`config.mk`:
```
export PLATFORM = ihp-sg13g2
export DESIGN_NAME = decoder_sequencer_flat
export DESIGN_NICKNAME = d
export VERILOG_FILES = /design/src/rtl/decoder_sequencer_if.sv /design/src/rtl/decoder_sequencer.sv /design/src/flat_wrapper.sv
export SDC_FILE = /design/constraint.sdc
export NUM_CORES = 1
export LEC_CHECK = 0
export ABC_AREA = 1
export BUFFER_PORTS_ARGS = -buffer_cell sg13g2_buf_2
export CAP_MARGIN = 30
export CORE_MARGIN = 20
export CORE_UTILIZATION = 45
export CTS_CLUSTER_SIZE = 5
export DETAILED_ROUTE_END_ITERATION = 6
export PLACE_DENSITY = 0.75
export SETUP_SLACK_MARGIN = 0.2
export SLEW_MARGIN = 20
export SYNTH_ARGS = -nofsm -noshare
export SYNTH_HDL_FRONTEND = slang
export SYNTH_SLANG_ARGS = --single-unit
```
`constraint.sdc`:
```
create_clock -name clock -period 1.4 [get_ports clock]
set_input_delay 0.28 -clock clock [delete_from_list [all_inputs] [get_ports clock]]
set_output_delay 0.28 -clock clock [all_outputs]
set_load 0.005 [all_outputs]
```
`src/rtl/decoder_sequencer_if.sv`:
```
// Control/strobe bundle for decoder_sequencer: the controller drives the master
// side, the decoder implements the slave side.
interface decoder_sequencer_if #(
  parameter int SEL_WIDTH  = 4,
  parameter int HOLD_WIDTH = 8
);
  localparam int OUT_COUNT = 2 ** SEL_WIDTH;

  logic                  enable;
  logic                  mode;
  logic [SEL_WIDTH-1:0]  sel;
  logic                  start;
  logic [SEL_WIDTH-1:0]  last;
  logic [HOLD_WIDTH-1:0] hold;
  logic [OUT_COUNT-1:0]  decoder_out;
  logic                  busy;
  logic                  done;

  modport master (
    output enable, mode, sel, start, last, hold,
    input  decoder_out, busy, done
  );

  modport slave (
    input  enable, mode, sel, start, last, hold,
    output decoder_out, busy, done
  );
endinterface

```
`src/rtl/decoder_sequencer.sv`:
```
// Registered one-hot decoder with a stepped strobe sequencer (direct / scan modes).
// Define DECODER_SEQUENCER_GAP_EN to insert a one-cycle all-zero gap between strobes.
module decoder_sequencer #(
  parameter int SEL_WIDTH  = 4,
  parameter int HOLD_WIDTH = 8
) (
  input logic                clock,
  input logic                reset_n,
  decoder_sequencer_if.slave bus
);
  localparam int OUT_COUNT = 2 ** SEL_WIDTH;

`ifdef DECODER_SEQUENCER_GAP_EN
  typedef enum logic [1:0] {IDLE, SCAN, GAP} stateT;
`else
  typedef enum logic [1:0] {IDLE, SCAN} stateT;
`endif

  stateT                 stateQ,   stateD;
  logic [SEL_WIDTH-1:0]  indexQ,   indexD;
  logic [HOLD_WIDTH-1:0] holdCntQ, holdCntD;
  logic [SEL_WIDTH-1:0]  lastQ,    lastD;
  logic [HOLD_WIDTH-1:0] holdQ,    holdD;
  logic [OUT_COUNT-1:0]  outQ,     outD;
  logic                  busyQ,    busyD;
  logic                  doneQ,    doneD;

  logic [SEL_WIDTH-1:0]  nextIndex;
  logic [OUT_COUNT-1:0]  selHot;
  logic [OUT_COUNT-1:0]  nextHot;

  // index never wraps: it only advances while strictly below the captured last
  assign nextIndex = indexQ + 1'b1;

  always_comb begin
    selHot          = '0;
    selHot[bus.sel] = 1'b1;
    nextHot            = '0;
    nextHot[nextIndex] = 1'b1;
  end

  // NOTE: every variable gets a default before the case so no path can infer a latch.
  always_comb begin
    stateD   = stateQ;
    indexD   = indexQ;
    holdCntD = holdCntQ;
    lastD    = lastQ;
    holdD    = holdQ;
    outD     = outQ;
    busyD    = busyQ;
    doneD    = 1'b0;

    if (!bus.enable) begin
      stateD   = IDLE;
      indexD   = '0;
      holdCntD = '0;
      outD     = '0;
      busyD    = 1'b0;
    end else begin
      case (stateQ)
        IDLE: begin
          busyD = 1'b0;
          if (!bus.mode) begin
            outD = selHot;
          end else if (bus.start) begin
            lastD    = bus.last;
            holdD    = bus.hold;
            indexD   = '0;
            holdCntD = '0;
            outD     = {{(OUT_COUNT-1){1'b0}}, 1'b1};
            busyD    = 1'b1;
            stateD   = SCAN;
          end else begin
            outD = '0;
          end
        end

        SCAN: begin
          if (holdCntQ < holdQ) begin
            holdCntD = holdCntQ + 1'b1;
          end else if (indexQ < lastQ) begin
            holdCntD = '0;
`ifdef DECODER_SEQUENCER_GAP_EN
            // break-before-make: drop the strobe here, raise the next one from GAP
            outD   = '0;
            stateD = GAP;
`else
            indexD = nextIndex;
            outD   = nextHot;
`endif
          end else begin
            indexD   = '0;
            holdCntD = '0;
            outD     = '0;
            busyD    = 1'b0;
            doneD    = 1'b1;
            stateD   = IDLE;
          end
        end

`ifdef DECODER_SEQUENCER_GAP_EN
        GAP: begin
          indexD = nextIndex;
          outD   = nextHot;
          stateD = SCAN;
        end
`endif

        default: begin
          stateD = IDLE;
          outD   = '0;
          busyD  = 1'b0;
        end
      endcase
    end
  end

  // NOTE: sequential state uses non-blocking assignments so all registers update together.
  always_ff @(posedge clock) begin
    if (!reset_n) begin
      stateQ   <= IDLE;
      indexQ   <= '0;
      holdCntQ <= '0;
      lastQ    <= '0;
      holdQ    <= '0;
      outQ     <= '0;
      busyQ    <= 1'b0;
      doneQ    <= 1'b0;
    end else begin
      stateQ   <= stateD;
      indexQ   <= indexD;
      holdCntQ <= holdCntD;
      lastQ    <= lastD;
      holdQ    <= holdD;
      outQ     <= outD;
      busyQ    <= busyD;
      doneQ    <= doneD;
    end
  end

  assign bus.decoder_out = outQ;
  assign bus.busy        = busyQ;
  assign bus.done        = doneQ;
endmodule

```
`src/flat_wrapper.sv`:
```
// flat-port wrapper written by rule: the top's interface ports become plain ports
module decoder_sequencer_flat 
#(
  parameter int SEL_WIDTH  = 4,
  parameter int HOLD_WIDTH = 8
)
  (clock, reset_n, bus_enable, bus_mode, bus_sel, bus_start, bus_last, bus_hold, bus_decoder_out, bus_busy, bus_done);
  decoder_sequencer_if #(.SEL_WIDTH(SEL_WIDTH), .HOLD_WIDTH(HOLD_WIDTH)) bus_i ();
  input logic clock;
  input logic reset_n;
  input wire logic [$bits(bus_i.enable)-1:0] bus_enable;
  input wire logic [$bits(bus_i.mode)-1:0] bus_mode;
  input wire logic [$bits(bus_i.sel)-1:0] bus_sel;
  input wire logic [$bits(bus_i.start)-1:0] bus_start;
  input wire logic [$bits(bus_i.last)-1:0] bus_last;
  input wire logic [$bits(bus_i.hold)-1:0] bus_hold;
  output wire logic [$bits(bus_i.decoder_out)-1:0] bus_decoder_out;
  output wire logic [$bits(bus_i.busy)-1:0] bus_busy;
  output wire logic [$bits(bus_i.done)-1:0] bus_done;
  assign bus_i.enable = bus_enable;
  assign bus_i.mode = bus_mode;
  assign bus_i.sel = bus_sel;
  assign bus_i.start = bus_start;
  assign bus_i.last = bus_last;
  assign bus_i.hold = bus_hold;
  assign bus_decoder_out = bus_i.decoder_out;
  assign bus_busy = bus_i.busy;
  assign bus_done = bus_i.done;
  decoder_sequencer #(.SEL_WIDTH(SEL_WIDTH), .HOLD_WIDTH(HOLD_WIDTH)) u_core (.clock(clock), .reset_n(reset_n), .bus(bus_i));
endmodule
```
# --- After elaboration in Yosys (flattened, before gate mapping) ---
# Index checks and enable logic that the tools add are counted.
word_totals:
  regBits: 44
  inputBits: 21
  output_inout_bits: 18
  elab_cells: 64
classes:
  n_addsub: 2
  n_lt_le_gt_ge: 6
  eq_ne: 5
  muxes: 29
  bitwise_logic: 3
  reduce_logical: 11
ops:
  columns: ["op", "count"]
  rows:
  - ["$mux 16", 3]
  - ["$pmux 16 s2", 1]
  - ["$mux 8", 3]
  - ["$mux 4", 4]
  - ["$pmux 8 s2", 1]
  - ["$reduce_and 4->1", 3]
  - ["$lt 4x5->1 const B", 2]
  - ["$add 8x1->8 const B", 1]
  - ["$demux 1 s4", 2]
  - ["$ge 4x1->1 const B", 2]
  - ["$lt 8x8->1", 1]
  - ["$mux 1", 8]
  - ["$mux 2", 4]
  - ["$ne 2x2->1 const B", 4]
  - ["$pmux 4 s2", 1]
  - ["$add 4x1->4 const B", 1]
  - ["$lt 4x4->1", 1]
  - ["$pmux 2 s2", 1]
  - ["$reduce_and 2->1", 2]
  - ["$reduce_or 4->1", 1]
  - ["$not 1->1", 3]
  - ["$reduce_and 3->1", 1]
  - ["$eq 2x1->1 const B", 1]
  - ["$logic_and 1x1->1", 2]
  - ["other kinds (3)", 3]

# --- Logic depth before layout (Yosys ltp) ---
logic_depth:
  word_depth: 8
  ltp_mapped: 15
  ltp_nobuf: 15

# --- Worst setup path after synthesis ---
# Ideal clock, no wire load.
synth_path:
  kind: "register to register"
  startpoint: "register u_core.holdCntQ[2]"
  endpoint: "register u_core.outQ[7], in the netlist u_core.bus.decoder_out[7]"
  arrival_ns: 0.954
  path_slack_ns: 0.322
  stages_incl_launch_ff: 14
  path_buffers: 1
  period_less_slack_ns: 1.078
  path_cell_list: "dfrbpq_1 -> xor2_1 -> nor2b_1 -> nand2_1 -> nand2_1 -> nand2_1 -> nand2_1 -> nand2_1 -> nand2_2 -> nand2_1 -> nand2_2 -> buf_2 -> o21ai_1 -> a21oi_1"
synth_between:
  elab_chain_len: 2
synth_lines:
  columns: ["element", "line", "source"]
  rows:
  - ["from (decl)", "decoder_sequencer.sv:21", "logic [HOLD_WIDTH-1:0] holdCntQ, holdCntD;"]
  - ["from (signal assigned)", "decoder_sequencer.sv:132", "holdCntQ <= holdCntD;"]
  - ["$lt 8x8->1", "decoder_sequencer.sv:79", "if (holdCntQ < holdQ) begin"]
  - ["$ne 2x2->1 (no source line)", null, null]
  - ["to (signal assigned)", "decoder_sequencer.sv:135", "outQ <= outD;"]
  - ["to (decl)", "decoder_sequencer.sv:24", "logic [OUT_COUNT-1:0] outQ, outD;"]
# No other way between the ends.
# A chain may end at the register's enable or synchronous reset.

# --- Final worst setup path ---
layout_path:
  startpoint: "register u_core.holdQ[4]"
  endpoint: "register u_core.holdCntQ[1]"
layout_between:
  elab_chain_len: 3
layout_lines:
  columns: ["element", "line", "source"]
  rows:
  - ["from (decl)", "decoder_sequencer.sv:23", "logic [HOLD_WIDTH-1:0] holdQ, holdD;"]
  - ["from (signal assigned)", "decoder_sequencer.sv:134", "holdQ <= holdD;"]
  - ["$lt 8x8->1", "decoder_sequencer.sv:79", null]
  - ["$mux 8", "decoder_sequencer.sv:79", null]
  - ["$pmux 8 s2", "decoder_sequencer.sv:60", "case (stateQ)"]
# No other way between the ends.

==> reports/qor.csv <==
metric,value,unit
ys_types,23,
vias,2095,
worst_pin_slew,0.369,ns
drive_gt1_frac,0.302,
drtIter0Drc,114,
path_class,reg2reg,
ant_nets,0,
maxCapViolCount,0,
clk_pin_slew,0.05,ns
yosysWarningCount,1,
port-buffer-count,38,
fin_ws,0.138,ns
synth-simple-area-share,0.197,
fin_crit_sh,0.901,
slew_headroom,0.853,
cts_root_buf,buf_4,
cp-end-kind,flop,
fp.dieArea,18300,um2
post-route-min-period,1.26,ns
grt_overflow,0,
syn_area,4080,um2
drcViolationCount,0,
synth.area.mux_share,0,
grt.total_usage,0.0628,
worst-path-max-fanout,2,
drv_fanout,0,
yosysTopAreaCell,dfrbpq_1,
status,finished clean,
p_leak,228,nW
cts_buffers,9,
first_pass_iters,4,
startpoint_type,flop,
ir_drop,0.00507,V
synth_comb_area_leader,compound AO/OA/AOI/OAI gates,
crit_required,1.51,ns
fillers,464,
synth_area_leaders,"dfrbpq_1 (52%), a21oi_1 (8.9%), o21ai_1 (6.9%)",
viasPerCell,5.22,
gp_congestion,0.473,
core_area,8620,um2
reg2reg_from,u_core.holdQ[4],
rows,24,
synthXorXnorAreaFrac,0.0178,
grt_max_degree,9,
fin_nets,419,
synth_top_area_share,0.517,
cts_tree,done,
grt_pass1_wl,12600,um
cts.sinks,43,
drt-total-wl,8140,um
powerDensity,459,nW/um2
synthCells,275,
antenna_cells,0,
ys_seq_area_frac,0.517,
place_ws,0.0811,ns
tns,0,ns
dp_hpwl,6220,um
die_w,135,um
ioPinCount,39,
ys_ff_latch,43,
die_h,135,um
fmax,792,MHz
routedWlPerCell,20.3,um
h-tree-depth,3,
postSynthAreaPerCell,14.8,um2
min_from,reset_n,
antenna_found_initial,0,
clk_latency,0.24,ns
clk_path_buf_depth,2,
hold_path.class,in2reg,
synth_compound_area_frac,0.203,
setup_viol,0,
hold_buffers,0,
hold_viol_final,0,
p_total,2.47,mW
ys.flop_type,dfrbpq_1,
drv_slew,0,
start_util,0.473,
area_delta_synth_final,32.0,%
skew,0.00650,ns
crit_arrival,1.37,ns
cp-startpoint,u_core.holdQ[4],
nWellTaps,0,
rsz0062_at_grt,yes,
grt_pass1_vias,2085,
## worst paths after layout
path	to	slack, ns	depth (start not counted)
min reg2reg	u_core.holdQ[1]	0.30	2
max	u_core.holdCntQ[1]	0.14	16
max reg2reg	u_core.holdCntQ[1]	0.14	16
min	u_core.lastQ[0]	0.24	3
## metal layers
metal / wire [um] / GRT usage
Metal2: 4790 / 0.174
Metal5: 0 / 0
Metal4: 225 / 0
Metal3: 3120 / 0.0882
## power by group
| part | switching (mW) | total, mW | internal [mW] |
|---|---|---|---|
| Combinational | 0.133 | 0.224 | 0.0917 |
| Clock | 0.287 | 0.534 | 0.247 |
| Sequential | 0.0146 | 1.71 | 1.70 |
| Total | 0.434 | 2.47 | 2.04 |
## worst max-delay path, cell delays in order, from the launching register on
cell,delay (ns)
dfrbpq_2,0.21
inv_4,0.03
nand2_2,0.03
o21ai_1,0.06
nor2_2,0.07
nand2_2,0.06
nand2_2,0.04
nand2_2,0.05
nand2_2,0.04
nand2_2,0.05
buf_1,0.07
buf_1,0.06
buf_1,0.06
buf_2,0.07
a21oi_2,0.08
nand3_1,0.08
a21oi_1,0.08
## kinds of logic after synthesis
family	after synthesis
flip-flops	43
XOR/XNOR	5
AO/OA/AOI/OAI	88
AND/OR/NAND/NOR	97
buffers and inverters	41
other	1
## final cells by class
| class | count | area [um2] | area share |
|---|---|---|---|
| Sequential cell | 43 | 2120 | 0.394 |
| Multi-Input combinational cell | 190 | 1860 | 0.346 |
| Timing Repair Buffer | 79 | 740 | 0.138 |
| Tie cell | 43 | 312 | 0.0580 |
| Inverter | 32 | 191 | 0.0354 |
| Clock buffer | 9 | 131 | 0.0243 |
| Clock inverter | 5 | 27.2 | 0.00506 |
## flip-flops by register name, summed over array words and instances, names as in the netlist
signal / count
u_core.holdQ: 8
u_core.bus.done: 1
u_core.lastQ: 4
u_core.indexQ: 4
u_core.bus.busy: 1
u_core.holdCntQ: 8
u_core.bus.decoder_out: 16
u_core.stateQ: 1
## cell usage after synthesis, types with 3 or more instances
| cell | n |
|---|---|
| nand2_2 | 6 |
| inv_2 | 4 |
| inv_1 | 28 |
| nand3_1 | 3 |
| nor3_2 | 3 |
| dfrbpq_1 | 43 |
| nor3_1 | 3 |
| o21ai_1 | 31 |
| nand2_1 | 35 |
| nor2b_1 | 7 |
| nand2b_1 | 4 |
| a22oi_1 | 17 |
| xnor2_1 | 4 |
| buf_1 | 5 |
| nor2_1 | 30 |
| nor4_1 | 4 |
| buf_2 | 3 |
| a21oi_1 | 40 |
## cells in the final DEF (no fill, tap or decap)
master / Yosys / final
nor2_1: 30 / 16
dfrbpq_1: 43 / 36
nand2_2: 6 / 24
nor2b_1: 7 / 5
a21oi_2: 0 / 4
buf_2: 3 / 43
nor2_2: 0 / 14
inv_2: 4 / 6
inv_4: 0 / 1
a21oi_1: 40 / 36
nor2b_2: 0 / 2
inv_1: 28 / 30
o21ai_1: 31 / 31
xnor2_1: 4 / 4
dfrbpq_2: 0 / 7
buf_8: 0 / 5
nand3_1: 3 / 3
xor2_1: 1 / 1
tiehi: 1 / 43
nor3_2: 3 / 4
nand2b_2: 0 / 1
nor3_1: 3 / 2
a22oi_1: 17 / 17
and2_1: 1 / 1
nand2_1: 35 / 17
nor4_1: 4 / 4
buf_1: 5 / 30
nand2b_1: 4 / 3
buf_4: 1 / 10
nand4_1: 1 / 1
## through the flow
stage	utilization	cell area (um2)	cells	hold slack (ns)
floorplan	-	4380	317	0.269
global route	0.624	5380	401	0.238
detailed placement	0.560	4830	369	0.288
CTS	0.599	5160	394	0.235
finish	0.624	5380	401	0.239
global placement	0.559	4820	368	0.284
## timing repair
item                                    4_1_cts  5_1_grt
resized for setup                            31       35
endpoints found under the hold margin         0        0
setup buffers                                11        7
endpoints found under the setup margin       25       32
pin swaps                                     9        9
No activity file was read; power rests on OpenSTA's default activity.
